`config.mk`:
```
export PLATFORM = ihp-sg13g2
export DESIGN_NAME = alu_arbiter
export DESIGN_NICKNAME = d
export VERILOG_FILES = /design/src/rtl/alu_arbiter.sv
export SDC_FILE = /design/constraint.sdc
export NUM_CORES = 1
export LEC_CHECK = 0
export ABC_AREA = 1
export CELL_PAD_IN_SITES_DETAIL_PLACEMENT = 1
export CELL_PAD_IN_SITES_GLOBAL_PLACEMENT = 1
export CORE_MARGIN = 17
export CORE_UTILIZATION = 46
export DETAILED_ROUTE_END_ITERATION = 8
export DONT_BUFFER_PORTS = 1
export GPL_TIMING_DRIVEN = 0
export PLACE_DENSITY = 0.84
export RECOVER_POWER = 100
export SYNTH_ARGS = -nofsm -noshare
export SYNTH_HDL_FRONTEND = slang
export SYNTH_SLANG_ARGS = --single-unit
export TNS_END_PERCENT = 50
```
`constraint.sdc`:
```
create_clock -name clk -period 1.92 [get_ports clk]
set_clock_uncertainty 0.2 [all_clocks]
set_input_delay 0.384 -clock clk [delete_from_list [all_inputs] [get_ports clk]]
set_output_delay 0.384 -clock clk [all_outputs]
set_load 0.01 [all_outputs]
```
`src/rtl/alu_arbiter.sv`:
```
// alu_arbiter: round-robin arbiter/sequencer sharing one alu core
// between NUM_REQ requesters with an issue/wait/respond handshake.
// Ports: clk, rst (sync, active-low); req, req_opcode,
//   req_operand_A/B, req_carry_in, req_borrow_in from requesters;
//   gnt, done, rsp_result, rsp_flags, rsp_err, busy to requesters;
//   alu_* outputs drive the alu, alu_* inputs return its result.
// Optional: define ALU_ARB_TIMEOUT_EN for the WAIT-state watchdog.
module alu_arbiter #(
   parameter int NUM_REQ        = 4,
   parameter int TIMEOUT_CYCLES = 255
) (
   input  logic                   clk,
   input  logic                   rst,
   input  logic [NUM_REQ-1:0]     req,
   input  logic [5*NUM_REQ-1:0]   req_opcode,
   input  logic [8*NUM_REQ-1:0]   req_operand_A,
   input  logic [8*NUM_REQ-1:0]   req_operand_B,
   input  logic [NUM_REQ-1:0]     req_carry_in,
   input  logic [NUM_REQ-1:0]     req_borrow_in,
   output logic [NUM_REQ-1:0]     gnt,
   output logic [NUM_REQ-1:0]     done,
   output logic [7:0]             rsp_result,
   output logic [4:0]             rsp_flags,
   output logic                   rsp_err,
   output logic                   busy,
   output logic [4:0]             alu_opcode,
   output logic [7:0]             alu_operand_A,
   output logic [7:0]             alu_operand_B,
   output logic                   alu_carry_in,
   output logic                   alu_borrow_in,
   output logic                   alu_enable,
   output logic                   alu_input_ready,
   input  logic [7:0]             alu_result_out,
   input  logic                   alu_carry_out,
   input  logic                   alu_borrow_out,
   input  logic                   alu_zero,
   input  logic                   alu_negative,
   input  logic                   alu_overflow,
   input  logic                   alu_result_ready
);

   localparam int IW = (NUM_REQ > 1) ? $clog2(NUM_REQ) : 1;

   if (NUM_REQ < 2 || NUM_REQ > 8 ||
       TIMEOUT_CYCLES < 1 || TIMEOUT_CYCLES > 255) begin : g_bad_cfg
      $error("alu_arbiter: parameter out of range");
   end

   typedef enum logic [1:0] {
      IDLE  = 2'd0,
      ISSUE = 2'd1,
      WAIT  = 2'd2,
      RESP  = 2'd3
   } state_e;

   state_e             state_q, state_d;
   logic [IW-1:0]      ptr_q, ptr_d;
   logic [IW-1:0]      gidx_q, gidx_d;
   logic [NUM_REQ-1:0] gnt_q, gnt_d;
   logic [NUM_REQ-1:0] done_q, done_d;
   logic [4:0]         op_q, op_d;
   logic [7:0]         a_q, a_d;
   logic [7:0]         b_q, b_d;
   logic               cin_q, cin_d;
   logic               bin_q, bin_d;
   logic               ird_q, ird_d;
   logic               en_q;
   logic [7:0]         res_q, res_d;
   logic [4:0]         flg_q, flg_d;
`ifdef ALU_ARB_TIMEOUT_EN
   logic               err_q, err_d;
   logic [7:0]         cnt_q, cnt_d;
`endif

   // Rotating-priority pick: scan downward so the lowest offset
   // from ptr+1 that has a request is the one left in sel.
   logic [IW-1:0] sel;
   logic          sel_vld;
   logic [IW-1:0] jj;
   int            j;

   always_comb begin
      sel     = ptr_q;
      sel_vld = 1'b0;
      j       = 0;
      jj      = '0;
      for (int k = NUM_REQ; k >= 1; k--) begin
         j  = (int'(ptr_q) + k) % NUM_REQ;
         jj = IW'(j);
         if (req[jj]) begin
            sel     = jj;
            sel_vld = 1'b1;
         end
      end
   end

   // Operation fields of the selected requester.
   logic [4:0] op_sel;
   logic [7:0] a_sel;
   logic [7:0] b_sel;
   logic       cin_sel;
   logic       bin_sel;

   always_comb begin
      op_sel  = '0;
      a_sel   = '0;
      b_sel   = '0;
      cin_sel = 1'b0;
      bin_sel = 1'b0;
      for (int i = 0; i < NUM_REQ; i++) begin
         if (IW'(i) == sel) begin
            op_sel  = req_opcode[5*i +: 5];
            a_sel   = req_operand_A[8*i +: 8];
            b_sel   = req_operand_B[8*i +: 8];
            cin_sel = req_carry_in[i];
            bin_sel = req_borrow_in[i];
         end
      end
   end

   always_comb begin
      state_d = state_q;
      ptr_d   = ptr_q;
      gidx_d  = gidx_q;
      gnt_d   = gnt_q;
      done_d  = '0;
      ird_d   = 1'b0;
      op_d    = op_q;
      a_d     = a_q;
      b_d     = b_q;
      cin_d   = cin_q;
      bin_d   = bin_q;
      res_d   = res_q;
      flg_d   = flg_q;
`ifdef ALU_ARB_TIMEOUT_EN
      err_d   = err_q;
      cnt_d   = cnt_q;
`endif
      unique case (state_q)
         IDLE: begin
            if (sel_vld) begin
               gidx_d     = sel;
               gnt_d      = '0;
               gnt_d[sel] = 1'b1;
               op_d       = op_sel;
               a_d        = a_sel;
               b_d        = b_sel;
               cin_d      = cin_sel;
               bin_d      = bin_sel;
               ird_d      = 1'b1;
               state_d    = ISSUE;
            end
         end
         ISSUE: begin
            state_d = WAIT;
`ifdef ALU_ARB_TIMEOUT_EN
            cnt_d   = '0;
`endif
         end
         WAIT: begin
            if (alu_result_ready) begin
               res_d          = alu_result_out;
               flg_d          = {alu_overflow, alu_negative, alu_zero,
                                 alu_carry_out, alu_borrow_out};
               done_d[gidx_q] = 1'b1;
               state_d        = RESP;
`ifdef ALU_ARB_TIMEOUT_EN
               err_d          = 1'b0;
`endif
            end
`ifdef ALU_ARB_TIMEOUT_EN
            // cnt_q counts completed WAIT cycles; this is the last one.
            else if (cnt_q == 8'(TIMEOUT_CYCLES - 1)) begin
               res_d          = '0;
               flg_d          = '0;
               err_d          = 1'b1;
               done_d[gidx_q] = 1'b1;
               state_d        = RESP;
            end
            else begin
               cnt_d = cnt_q + 8'd1;
            end
`endif
         end
         RESP: begin
            ptr_d   = gidx_q;
            gnt_d   = '0;
            state_d = IDLE;
         end
         default: state_d = IDLE;
      endcase
   end

   always_ff @(posedge clk) begin
      if (!rst) begin
         state_q <= IDLE;
         ptr_q   <= IW'(NUM_REQ - 1);
         gidx_q  <= '0;
         gnt_q   <= '0;
         done_q  <= '0;
         op_q    <= '0;
         a_q     <= '0;
         b_q     <= '0;
         cin_q   <= 1'b0;
         bin_q   <= 1'b0;
         ird_q   <= 1'b0;
         en_q    <= 1'b0;
         res_q   <= '0;
         flg_q   <= '0;
`ifdef ALU_ARB_TIMEOUT_EN
         err_q   <= 1'b0;
         cnt_q   <= '0;
`endif
      end else begin
         state_q <= state_d;
         ptr_q   <= ptr_d;
         gidx_q  <= gidx_d;
         gnt_q   <= gnt_d;
         done_q  <= done_d;
         op_q    <= op_d;
         a_q     <= a_d;
         b_q     <= b_d;
         cin_q   <= cin_d;
         bin_q   <= bin_d;
         ird_q   <= ird_d;
         en_q    <= 1'b1;
         res_q   <= res_d;
         flg_q   <= flg_d;
`ifdef ALU_ARB_TIMEOUT_EN
         err_q   <= err_d;
         cnt_q   <= cnt_d;
`endif
      end
   end

   assign gnt             = gnt_q;
   assign done            = done_q;
   assign rsp_result      = res_q;
   assign rsp_flags       = flg_q;
`ifdef ALU_ARB_TIMEOUT_EN
   assign rsp_err         = err_q;
`else
   assign rsp_err         = 1'b0;
`endif
   assign busy            = (state_q != IDLE);
   assign alu_opcode      = op_q;
   assign alu_operand_A   = a_q;
   assign alu_operand_B   = b_q;
   assign alu_carry_in    = cin_q;
   assign alu_borrow_in   = bin_q;
   assign alu_enable      = en_q;
   assign alu_input_ready = ird_q;

endmodule

```
After elaboration in Yosys (flattened, before gate mapping) --
Index checks and enable logic that the tools add are counted.
Storage, ports and cells: register bits after elaboration 52, bits of input ports 112, output and inout bits 48, word-level logic and storage cells 93
Cells by class: add/sub/neg operators 4, $lt $le $gt $ge 8, equality and inequality tests 8, multiplexer cells 47, reduce and logical (&&, ||, !) cells 12
Operator list (count):
- $mux 8 | 8
- $mux 1 | 20
- $mux 5 | 4
- $lt 2x3->1 const B | 6
- $mux 2 | 6
- $reduce_and 2->1 | 5
- $bmux 1 s2 | 4
- $pmux 2 s4 | 1
- $pmux 4 s2 | 1
- $add 2x1->2 const B | 2
- $add 2x2->2 const B | 2
- $demux 1 s2 | 2
- $eq 2x2->1 const A | 2
- $eq 2x2->1 const B | 2
- $ge 2x1->1 const B | 2
- $logic_not 2->1 | 2
- $mux 4 | 1
- $ne 2x2->1 const B | 2
- $reduce_bool 2->1 | 2
- $reduce_and 3->1 | 1
- $eq 1x2->1 const A | 1
- $eq 2x1->1 const B | 1
- $logic_and 1x1->1 | 2

Longest topological paths before layout --
Gate-level depths: netlist of the first run.
depth in word-level cells 13, depth in mapped cells 17, mapped depth without buffers 14

Least setup slack after synthesis of the first run --
No wires, ideal clock.
path type input port to flip-flop, start point input req[2], end point register a_q[1] (netlist: alu_operand_A[1]), arrival 1243 ps, required time 1602 ps, slack 360 ps, stages on the path 12, path through nand2_1 nand2_2 nand2_2 and2_1 nand3_1 nand2_2 buf_8 nor2_2 buf_8 a21oi_1 nor2b_1 nor2b_1
On the way: longest elaborated chain between the ends 11, elaborated cells between the ends (all ways) 25
RTL lines:
- start: declaration | line 14 | input logic [NUM_REQ-1:0] req,
- $bmux 1 s2 | line 90 | if (req[jj]) begin
- $mux 1 (implied by the code) | line 90
- $mux 2 (4 in a row) | line 90
- $logic_not 2->1 | line 111 | if (IW'(i) == sel) begin
- $mux 8 (4 in a row) | line 111
- end signal: assignment | line 202 | a_q <= '0;
- end signal: assignment | line 221 | a_q <= a_d;
- end: declaration | line 62 | logic [7:0] a_q, a_d;
Several ways; a longest one is shown, not always the timed one. The select of a mux whose other input is x is not followed. A chain may end at the register's enable or synchronous reset.

Final worst setup path of the first run --
start point register ptr_q[0], end point register op_q[2] (netlist: alu_opcode[2])
On the way: longest elaborated chain between the ends 12, elaborated cells between the ends (all ways) 29
RTL lines:
- start: declaration | line 57 | logic [IW-1:0] ptr_q, ptr_d;
- start signal: assignment | line 197 | ptr_q <= IW'(NUM_REQ - 1);
- start signal: assignment | line 216 | ptr_q <= ptr_d;
- $add 2x1->2 | line 88 | j = (int'(ptr_q) + k) % NUM_REQ;
- $bmux 1 s2 | line 90
- $mux 1 (implied by the code) | line 90
- $mux 2 (4 in a row) | line 90
- $logic_not 2->1 | line 111
- $mux 5 (4 in a row) | line 111
- end signal: assignment | line 220 | op_q <= op_d;
- end: declaration | line 61 | logic [4:0] op_q, op_d;
Several ways; a longest one is shown, not always the timed one. The select of a mux whose other input is x is not followed.

==> results of run 1 <==
## flip-flops by register name, summed over array words and instances (netlist names)
name and flops:
state_q 2, alu_input_ready 1, done 4, alu_opcode 5
gnt 4, alu_borrow_in 1, ptr_q 2, alu_operand_A 8
rsp_flags 5, alu_enable 1, alu_carry_in 1, gidx_q 2
rsp_result 8, alu_operand_B 8
## cells by family (layout without fill, tap and decap cells)
family	count (synthesis)	count (layout)
AND/OR/NAND/NOR	221	221
buffers and inverters	78	133
AO/OA/AOI/OAI	72	72
flip-flops	52	52
other	2	53
XOR/XNOR	2	2
## what timing repair did
item | 4_1_cts | 5_1_grt
hold buffers | 1 | 0
setup buffers | 3 | 9
endpoints found under the hold margin | 1 | 0
endpoints found under the setup margin | 28 | 28
cloned | 0 | 0
resized for setup | 14 | 33
pin swaps | 4 | 11
## cell usage in the layout (no fill, tap or decap), types with 21 or more instances in the layout
| master | instances |
|---|---|
| nor2b_1 | 60 |
| tiehi | 52 |
| nand2_1 | 26 |
| buf_1 | 40 |
| a21oi_1 | 44 |
| dfrbpq_1 | 52 |
| nand3_1 | 58 |
| inv_1 | 50 |
| nor2_1 | 25 |
| nand4_1 | 21 |
## worst max-delay path by stage
| stage | to | slack (ns) | start |
|---|---|---|---|
| final | alu_opcode[2]$_SDFFE_PN0P_ | 0.08 | ptr_q[0]$_SDFFE_PN1P_ |
| after floorplan | alu_operand_A[1]$_SDFFE_PN0P_ | 0.36 | req[2] |
| after detailed placement | alu_opcode[3]$_SDFFE_PN0P_ | -0.45 | ptr_q[0]$_SDFFE_PN1P_ |
| after CTS | alu_opcode[3]$_SDFFE_PN0P_ | 0.003 | ptr_q[0]$_SDFFE_PN1P_ |
| after global routing | alu_operand_B[2]$_SDFFE_PN0P_ | -0.04 | ptr_q[0]$_SDFFE_PN1P_ |
| after global placement | gnt[2]$_SDFFE_PN0P_ | 0.12 | req[2] |
## through the flow
| step | util | area (um^2) |
|---|---|---|
| after floorplan | - | 6230 |
| after global placement | 0.506 | 6230 |
| after detailed placement | 0.523 | 6440 |
| after CTS | 0.543 | 6690 |
| after global routing | 0.564 | 6950 |
| final | 0.564 | 6950 |
## layer usage
layer   GRT usage  share of wire  vias up
Metal1          -              -     1616
Metal2      0.262           0.53     1407
Metal3      0.162           0.44       62
Metal4    0.00128          0.026        0
Metal5          0              0        -
## report_power, final
part	switching (mW)	internal [mW]	total (mW)
logic	0.491	0.425	0.916
registers	0.0934	1.65	1.74
clock network	0.239	0.179	0.419
## synth_stat cells
master,number
and2_1,1
nand3b_1,1
buf_2,6
nand4_1,21
nand2_2,6
o21ai_1,20
and3_1,1
a21oi_2,8
a21oi_1,44
nand2_1,33
nor4_1,1
dfrbpq_1,52
xor2_1,1
tielo,1
nand2b_1,4
tiehi,1
nor2b_2,1
inv_1,46
buf_8,5
nor3_1,7
nor2_2,2
nor2b_1,60
inv_8,1
xnor2_1,1
nand3_1,58
nor2_1,25
buf_1,17
buf_4,3
## area by class of cell
| cell class | count | area (um^2) | share of cell area |
|---|---|---|---|
| Clock buffer | 9 | 131 | 0.0188 |
| Multi-Input combinational cell | 295 | 2740 | 0.394 |
| Timing Repair Buffer | 42 | 499 | 0.0718 |
| Clock inverter | 4 | 21.8 | 0.00313 |
| Sequential cell | 52 | 2550 | 0.367 |
| Inverter | 47 | 269 | 0.0387 |
| Tie cell | 53 | 385 | 0.0554 |
| Buffer | 31 | 354 | 0.0509 |
## critical path, cell delays in order (launching register included)
cell	delay (ns)
dfrbpq_1	0.20
buf_8	0.08
buf_16	0.07
xor2_1	0.18
nand2_2	0.10
and2_2	0.11
nand2_1	0.06
nand2_2	0.06
nand2_2	0.06
buf_8	0.08
buf_8	0.08
buf_4	0.09
buf_4	0.11
nand3_1	0.08
nand3_1	0.07
nor2b_1	0.06
nor2b_1	0.06
==> key figures, run 1 <==
Synthesis
  – Mapped Area: 5860 um^2
  – XOR/XNOR Fraction of Synth Area: 0.00495
  – Avg Inst Size Synth: 13.7 um^2
  – Mux cell area share after synthesis: 0
  – Synthesis-stage register bit count: 52
  – Area contributors post-synth: dfrbpq_1, nor2b_1, nand3_1
  – Largest family of logic cells by synthesized area: simple AND/OR/NAND/NOR gates
  – Post-synth top area cell: dfrbpq_1
  – Synth warnings: 1
  – Number of distinct library cells after synthesis: 28
  – Post-synthesis compound-gate area fraction: 0.119
  – Simple-gate share of the synthesized area: 0.335
  – Sequential area share after synthesis: 0.435
  – Synth Instances: 427
  – Share of the synthesized area in the top cell type: 0.435

Clocking
  – Clock Latency Late Sink: 0.23 ns
  – CTS tree: done
  – Clock tree root buffer cell: buf_4
  – CTS Buf Count: 9
  – CTS Sinks: 52
  – Clk buf depth: 2
  – Clk slew on worst S/H paths: 0.05 ns
  – H-tree depth: 3

Worst setup path
  – Worst endpoint required time: 1.84 ns
  – Reg-to-Reg Start: ptr_q[0]$_SDFFE_PN1P_
  – WS Path Type: reg -> reg
  – Reg-to-reg setup timing slack: 0.08 ns
  – Critical R2R Capture: alu_opcode[2]$_SDFFE_PN0P_
  – Setup crit start kind: flip-flop
  – Worst Path Arrival: 1.76 ns
  – Crit end category: flip-flop
  – CP max FO: 8
  – Worst Reg-to-Reg Cells: 16

Global routing
  – Initial antenna violation count: 0
  – Global Route Usage Sum: 0.103
  – Largest net degree at the start of global routing: 9
  – Number of global-route vias before repair: 3184
  – Global route overflow: 0
  – First-pass GRT wire length: 24200 um

Timing
  – Max Clk Rate: 543 MHz
  – Fin crit share: 0.960
  – Min Tclk post-route: 1.84 ns
  – Post-route worst setup slack: 0.0776 ns
  – Setup violators final: 0
  – Max-fanout violation count: 0
  – Fin Setup TNS: 0 ns
  – Hold WS: 0.0740 ns
  – Final Hold Vio Count: 0
  – Max-slew violation count: 0
  – Worst-Margin Slew: 0.193 ns
  – Slew headroom: 0.923

Die
  – Die ar.: 21600 um^2
  – Die Wd: 147 um
  – FP Rows: 29
  – Tap cells: 0
  – Die Y-Extent: 147 um
  – Effective utilization at floorplan: 0.476
  – Boundary pin count: 160
  – Core Area: 12300 um^2

Finish
  – Final #Nets: 643
  – Share of cells above drive strength 1: 0.131
  – Fillers: 896
  – Fin cells: 533
  – Antenna cells: 0
  – Area grow syn2layout: 18.5%

Min path
  – Hold WC Path Type: reg -> reg
  – Hold Path End: done[0]$_SDFF_PN0_
  – Hold_sp: gidx_q[1]$_SDFFE_PN0P_
  – Hold Path Cell Cnt: 1

Route
  – Initial DRC Count: 117
  – Metal2 Routed Length: 8870 um
  – Final WL: 16600 um
  – Metal4 wire length: 437 um
  – WL per Instance: 31.2 um
  – Drt drc: 0
  – Detailed Routing Iterations Pass 1: 4
  – Via-to-Cell Ratio: 5.79
  – WL Metal3: 7320 um
  – Via count: 3085
  – ANT nets after route: 0

Placed design
  – Port bufs: 0
  – Post-place setup slack: -0.454 ns
  – Gpl congestion: 0.621
  – Placed instance count: 507
  – Detailed placement HPWL: 13900 um

Power
  – Power, Total: 3.08 mW
  – PwrDens: 443 nW/um^2
  – VDD IR max: 4.75 mV
  – Static Leak: 314 nW

Flow run
  – Max cap viols: 0

Outcome
  – Run status: complete, no violations
Note: power is estimated with default switching activity, not from simulation.
==> run 2: changes to the inputs <==
--- a/config.mk
+++ b/config.mk
@@ -5,15 +5,15 @@
 export SDC_FILE = /design/constraint.sdc
 export NUM_CORES = 1
 export LEC_CHECK = 0
-export ABC_AREA = 1
+export ABC_AREA = 0
 export CELL_PAD_IN_SITES_DETAIL_PLACEMENT = 1
 export CELL_PAD_IN_SITES_GLOBAL_PLACEMENT = 1
 export CORE_MARGIN = 17
-export CORE_UTILIZATION = 46
+export CORE_UTILIZATION = 42
 export DETAILED_ROUTE_END_ITERATION = 8
 export DONT_BUFFER_PORTS = 1
 export GPL_TIMING_DRIVEN = 0
-export PLACE_DENSITY = 0.84
+export PLACE_DENSITY = 0.76
 export RECOVER_POWER = 100
 export SYNTH_ARGS = -nofsm -noshare
 export SYNTH_HDL_FRONTEND = slang
==> key figures, run 2 <==
Die
  – Core Area: 15000 um^2 (+22%)
  – Die ar.: 25200 um^2 (+17%)
  – Boundary pin count: 160 (unchanged)
  – FP Rows: 32 (+10%)
  – Effective utilization at floorplan: 0.436 (-0.0403)
  – Die Y-Extent: 159 um (+8.2%)
  – Die Wd: 159 um (+8.2%)
  – Tap cells: 0 (unchanged)

Placed design
  – Gpl congestion: 0.589 (-5.0%)
  – Post-place setup slack: -0.310 ns (+0.144 ns)
  – Detailed placement HPWL: 14400 um (+3.4%)
  – Cell area after placement: 7180 um^2 (+12%)
  – Port bufs: 0 (unchanged)
  – Placed instance count: 516 (+1.8%)

Global routing
  – Initial antenna violation count: 0 (unchanged)
  – Largest net degree at the start of global routing: 9 (unchanged)
  – Number of global-route vias before repair: 3544 (+11%)
  – Global route overflow: 0 (unchanged)
  – Global Route Usage Sum: 0.0931 (-0.0102)
  – First-pass GRT wire length: 26600 um (+9.9%)

Min path
  – Hold WC Path Type: in -> reg

Power
  – VDD IR max: 4.29 mV (-9.7%)
  – Static Leak: 466 nW (+48%)
  – Power, Total: 2.92 mW (-5.1%)
  – PwrDens: 395 nW/um^2 (-11%)

Synthesis
  – Sequential area share after synthesis: 0.389 (-0.0458)
  – Number of distinct library cells after synthesis: 33 (+18%)
  – Area contributors post-synth: dfrbpq_1, a221oi_1, and2_1
  – Most frequent cell after synthesis: dfrbpq_1
  – Synth Instances: 429 (+0.47%)
  – Share of the synthesized area in the top cell type: 0.389 (-0.0458)
  – Ys flop type: dfrbpq_1
  – Top cells by count, synth: dfrbpq_1, and2_1, o21ai_1, a21o_1, a221oi_1
  – Post-synth top area cell: dfrbpq_1
  – Synth warnings: 1 (unchanged)
  – Avg Inst Size Synth: 15.3 um^2 (+11%)
  – Synthesis-stage register bit count: 52 (unchanged)
  – Mapped Area: 6550 um^2 (+12%)

Finish
  – Share of cells above drive strength 1: 0.107 (-0.0246)
  – Commonest non-fill, non-tap cells in the layout: dfrbpq_1, tiehi, and2_1, buf_1, o21ai_1
  – Antenna cells: 0 (unchanged)
  – Post-route cell area: 7400 um^2 (+6.5%)
  – Final #Nets: 644 (+0.16%)
  – Area grow syn2layout: 12.9%
  – Fin cells: 534 (+0.19%)
  – Fillers: 1053 (+18%)

Worst setup path
  – Crit end category: flip-flop
  – Setup crit start kind: primary input
  – WS Path Type: in -> reg
  – Worst Path Arrival: 1.72 ns (-0.04 ns)
  – CP max FO: 8 (unchanged)
  – Worst endpoint required time: 1.83 ns (about the same)

Clocking
  – Clk buf depth: 2 (unchanged)
  – H-tree depth: 3 (unchanged)
  – Clk slew on worst S/H paths: 0.06 ns (about the same)
  – CTS tree: done
  – CTS Sinks: 52 (unchanged)
  – Clock tree root buffer cell: buf_4
  – Clock Latency Late Sink: 0.24 ns (about the same)
  – CTS Buf Count: 9 (unchanged)

Timing
  – Setup violators final: 0 (unchanged)
  – Worst-Margin Slew: 0.373 ns (+0.180 ns)
  – Final Hold Vio Count: 0 (unchanged)
  – Max-fanout violation count: 0 (unchanged)
  – Post-route worst setup slack: 0.111 ns (+0.0335 ns)
  – Min Tclk post-route: 1.81 ns (-0.0335 ns)
  – RSZ-0062 raised after global routing: no
  – Max-slew violation count: 0 (unchanged)
  – Slew headroom: 0.851 (-0.0717)
  – Hold WS: 0.107 ns (+0.0329 ns)
  – Fin crit share: 0.942 (-0.0174)
  – Max Clk Rate: 553 MHz (+1.9%)

Route
  – Detailed Routing Iterations Pass 1: 4 (unchanged)
  – WL per Instance: 32.6 um (+4.4%)
  – Final WL: 17400 um (+4.6%)
  – Initial DRC Count: 199 (+70%)
  – Via count: 3386 (+9.8%)
  – ANT nets after route: 0 (unchanged)
  – Drt drc: 0 (unchanged)
  – Via-to-Cell Ratio: 6.34 (+9.6%)

Outcome
  – Run status: complete, no violations

Flow run
  – Max cap viols: 0 (unchanged)
run 2: cell count changes after synthesis, moves of 32 or more:
cell	change
nand3_1	-43
and2_1	+49
a221oi_1	+32
a21o_1	+34
nor2b_1	-55
run 2: cell families after synthesis:
kind of cell,count (synthesis),share of synthesized area
AOI/OAI and AO/OA,145,0.251
xor gates and xnor gates,1,0.00222
buffers and inverters,70,0.113
DFF,52,0.389
muxes,15,0.0415
other,2,0.00222
and+or+nand+nor,144,0.201
run 2: worst max-delay path, stage by stage:
cell     delay, ns
buf_8         0.06
buf_1         0.15
nor2b_2       0.09
nand2_1       0.07
buf_4         0.08
buf_1         0.15
nand3_1       0.06
buf_2         0.14
buf_4         0.13
buf_1         0.17
a22oi_1       0.12
o21ai_1       0.11
run 2: area by class of cell:
cell class	instances	area, um^2	share of cell area
Timing Repair Buffer	41	321	0.0434
Clock buffer	9	131	0.0177
Inverter	24	132	0.0179
Tie cell	53	385	0.0520
Buffer	46	602	0.0814
Sequential cell	52	2550	0.344
Clock inverter	4	21.8	0.00294
Multi-Input combinational cell	305	3260	0.440
run 2: stage by stage:
stage | util | TNS, ns
final | 0.492 | 0
after global routing | 0.492 | 0
after CTS | 0.490 | 0
after detailed placement | 0.478 | -4.49
after global placement | 0.460 | 0
after floorplan | - | 0
run 2: layer usage:
metal,vias to the layer above,track usage,routed length [um]
Metal2,1567,0.234,9160
Metal3,98,0.147,7560
Metal5,-,0,0
Metal4,0,0.00125,678
Metal1,1721,-,-
run 2: worst paths after layout:
check                                             from                       endpoint  slack (ns)  depth (start not counted)
worst max-delay path                            req[0]     alu_opcode[2]$_SDFFE_PN0P_        0.11                         12
worst min-delay path                 req_operand_A[26]  alu_operand_A[2]$_SDFFE_PN0P_        0.11                          2
worst max register to register   ptr_q[1]$_SDFFE_PN1P_     alu_opcode[4]$_SDFFE_PN0P_        0.12                         11
worst min register to register  gidx_q[0]$_SDFFE_PN0P_             done[0]$_SDFF_PN0_        0.14                          1
run 2: repair_timing:
action	CTS	global route
hold endpoints to repair	1	0
setup buffers	1	3
hold buffers	1	0
pin swaps	1	2
gates resized for setup	3	7
setup endpoints to repair	16	20
run 2: report_power, final:
part	internal, mW	switching, mW
Sequential	1.67	0.106
Combinational	0.329	0.389
Clock	0.180	0.251
Total	2.17	0.745
==> run 3: changes to the inputs <==
--- a/config.mk
+++ b/config.mk
@@ -9,11 +9,11 @@
 export CELL_PAD_IN_SITES_DETAIL_PLACEMENT = 1
 export CELL_PAD_IN_SITES_GLOBAL_PLACEMENT = 1
 export CORE_MARGIN = 17
-export CORE_UTILIZATION = 42
+export CORE_UTILIZATION = 48
 export DETAILED_ROUTE_END_ITERATION = 8
 export DONT_BUFFER_PORTS = 1
 export GPL_TIMING_DRIVEN = 0
-export PLACE_DENSITY = 0.76
+export PLACE_DENSITY = 0.85
 export RECOVER_POWER = 100
 export SYNTH_ARGS = -nofsm -noshare
 export SYNTH_HDL_FRONTEND = slang
==> key figures, run 3 (synthesized netlist as in run 2, its figures left out) <==
Finish
  – Fillers: 944 (-10%)
  – Storage cell area: 2550 um^2 (unchanged)
  – Area grow syn2layout: 13.0% (about the same)
  – Antenna cells: 0 (unchanged)
  – Share of cells above drive strength 1: 0.108 (+0.00147)
  – Area occupied by multi-input gates: 3260 um^2 (unchanged)
  – Commonest non-fill, non-tap cells in the layout: dfrbpq_1, tiehi, buf_1, and2_1, o21ai_1
  – Final #Nets: 646 (+0.31%)

Route
  – Detailed Routing Iterations Pass 1: 4 (unchanged)
  – WL per Instance: 32.1 um (-1.5%)
  – Via-to-Cell Ratio: 6.29 (-0.81%)
  – Final WL: 17200 um (-1.2%)
  – ANT nets after route: 0 (unchanged)
  – Initial DRC Count: 187 (-6.0%)
  – Via count: 3371 (-0.44%)
  – Drt drc: 0 (unchanged)

Global routing
  – Largest net degree at the start of global routing: 9 (unchanged)
  – Initial antenna violation count: 0 (unchanged)
  – Global route overflow: 0 (unchanged)
  – First-pass GRT wire length: 25700 um (-3.2%)
  – Global Route Usage Sum: 0.102 (+0.00886)
  – Number of global-route vias before repair: 3563 (+0.54%)

Worst setup path
  – Worst Path Arrival: 1.73 ns (about the same)
  – Worst endpoint required time: 1.83 ns (about the same)
  – Worst Reg-to-Reg Cells: 11 (unchanged)
  – Worst Setup EP: alu_operand_A[4]$_SDFFE_PN0P_
  – Reg-to-reg setup timing slack: 0.11 ns (about the same)
  – Crit path from: req[0]
  – Setup crit start kind: primary input
  – CP max FO: 8 (unchanged)
  – Reg-to-Reg Start: ptr_q[0]$_SDFFE_PN1P_
  – Critical R2R Capture: alu_operand_A[6]$_SDFFE_PN0P_
  – Crit end category: flip-flop
  – WS Path Type: in -> reg

Placed design
  – Detailed placement HPWL: 14400 um (+0.12%)
  – Post-place setup slack: -0.263 ns (+0.0471 ns)
  – Port bufs: 0 (unchanged)
  – Gpl congestion: 0.575 (-2.5%)

Power
  – Comb power frac: 0.247 (about the same)
  – Power, Total: 2.91 mW (-0.25%)
  – VDD IR max: 5.41 mV (+26%)
  – Clock Power Share: 0.145 (-0.002)
  – Internal: 2.17 mW (-0.20%)
  – Static Leak: 337 nW (-28%)
  – Net Sw Power: 742 uW (-0.40%)
  – Seq pwr share: 0.608 (about the same)
  – Sw Share: 0.255 (-0.000374)
  – PwrDens: 393 nW/um^2 (-0.35%)

Timing
  – Max Clk Rate: 550 MHz (-0.42%)
  – Setup violators final: 0 (unchanged)
  – Final Hold Vio Count: 0 (unchanged)
  – Worst-Margin Slew: 0.320 ns (-0.0531 ns)
  – Min Tclk post-route: 1.82 ns (+0.00762 ns)
  – Post-route worst setup slack: 0.103 ns (-0.00762 ns)
  – Slew headroom: 0.872 (+0.0212)
  – Fin crit share: 0.946 (+0.00397)
  – Max-fanout violation count: 0 (unchanged)
  – Max-slew violation count: 0 (unchanged)

Clocking
  – CTS tree: done
  – CTS Buf Count: 9 (unchanged)
  – Clk slew on worst S/H paths: 0.05 ns (about the same)
  – CTS Sinks: 52 (unchanged)
  – Clk buf depth: 2 (unchanged)
  – H-tree depth: 3 (unchanged)
  – Clock tree root buffer cell: buf_4
  – Clock Latency Late Sink: 0.24 ns (about the same)

Die
  – Effective utilization at floorplan: 0.497 (+0.0617)
  – FP Rows: 30 (-6.3%)
  – Die ar.: 22700 um^2 (-9.9%)
  – Tap cells: 0 (unchanged)
  – Core Area: 13200 um^2 (-12%)
  – Boundary pin count: 160 (unchanged)
  – Die Wd: 151 um (-5.1%)
  – Die Y-Extent: 151 um (-5.1%)

Outcome
  – Run status: complete, no violations

Min path
  – Hold WC Path Type: reg -> reg
  – Hold_sp: gidx_q[0]$_SDFFE_PN0P_

Flow run
  – Max cap viols: 0 (unchanged)
[run 3: cell types whose count changed in the layout (fill, tap and decap cells not counted), sizes merged]
cell and change:
buf +2
[run 3: critical path, stage by stage]
cell     delay, ns
buf_8         0.06
buf_1         0.14
nor4_2        0.25
nor2_2        0.11
buf_1         0.10
buf_1         0.19
buf_4         0.14
buf_1         0.15
o21ai_1       0.14
a21oi_1       0.06
[run 3: what timing repair did]
item	in CTS	in global routing
hold buffers	1	0
hold endpoints to repair	1	0
pin swaps	0	3
setup buffers	0	6
setup endpoints to repair	9	21
resized for setup	3	8
[run 3: how the worst min path moves through the flow]
stage | end | depth (start not counted)
global route | alu_opcode[2]$_SDFFE_PN0P_ | 2
global placement | done[2]$_SDFF_PN0_ | 1
finish | done[2]$_SDFF_PN0_ | 1
detailed placement | done[2]$_SDFF_PN0_ | 1
floorplan | done[2]$_SDFF_PN0_ | 1
CTS | alu_opcode[0]$_SDFFE_PN0P_ | 2
[run 3: cell type report]
cell class	instances	share of cell area
tie cells	53	0.0519
inverters	24	0.0179
flip-flops and latches	52	0.344
clock buffers	9	0.0176
multi-input cells	305	0.440
repair buffers	43	0.0461
plain buffers	46	0.0796
clock inverters	4	0.00294
[run 3: metal layers]
layer	vias to the layer above	routed length (um)	GRT usage
Metal1	1727	-	-
Metal2	1543	9280	0.262
Metal3	101	7290	0.158
Metal4	0	621	0
Metal5	-	0	0
[run 3: through the flow]
step / cell area [um^2] / hold slack (ns) / setup TNS, ns / util / cells
detailed placement: 7180 / 0.0961 / -4.06 / 0.545 / 516
finish: 7400 / 0.112 / 0 / 0.562 / 536
CTS: 7360 / 0.107 / -0.0100 / 0.559 / 530
floorplan: 6920 / 0.0693 / 0 / - / 480
global placement: 6920 / 0.101 / 0 / 0.525 / 480
global route: 7400 / 0.105 / -0.0539 / 0.562 / 536
[run 3: power by group through the flow]
stage	registers, mW	logic [mW]	clock network, mW
4_1_cts	1.78	0.720	0.440
5_1_grt	1.79	0.801	0.473
3_5_place_dp	1.80	0.712	0
2_1_floorplan	1.76	0.530	0
6_report	1.77	0.720	0.421
3_3_place_gp	1.80	0.646	0
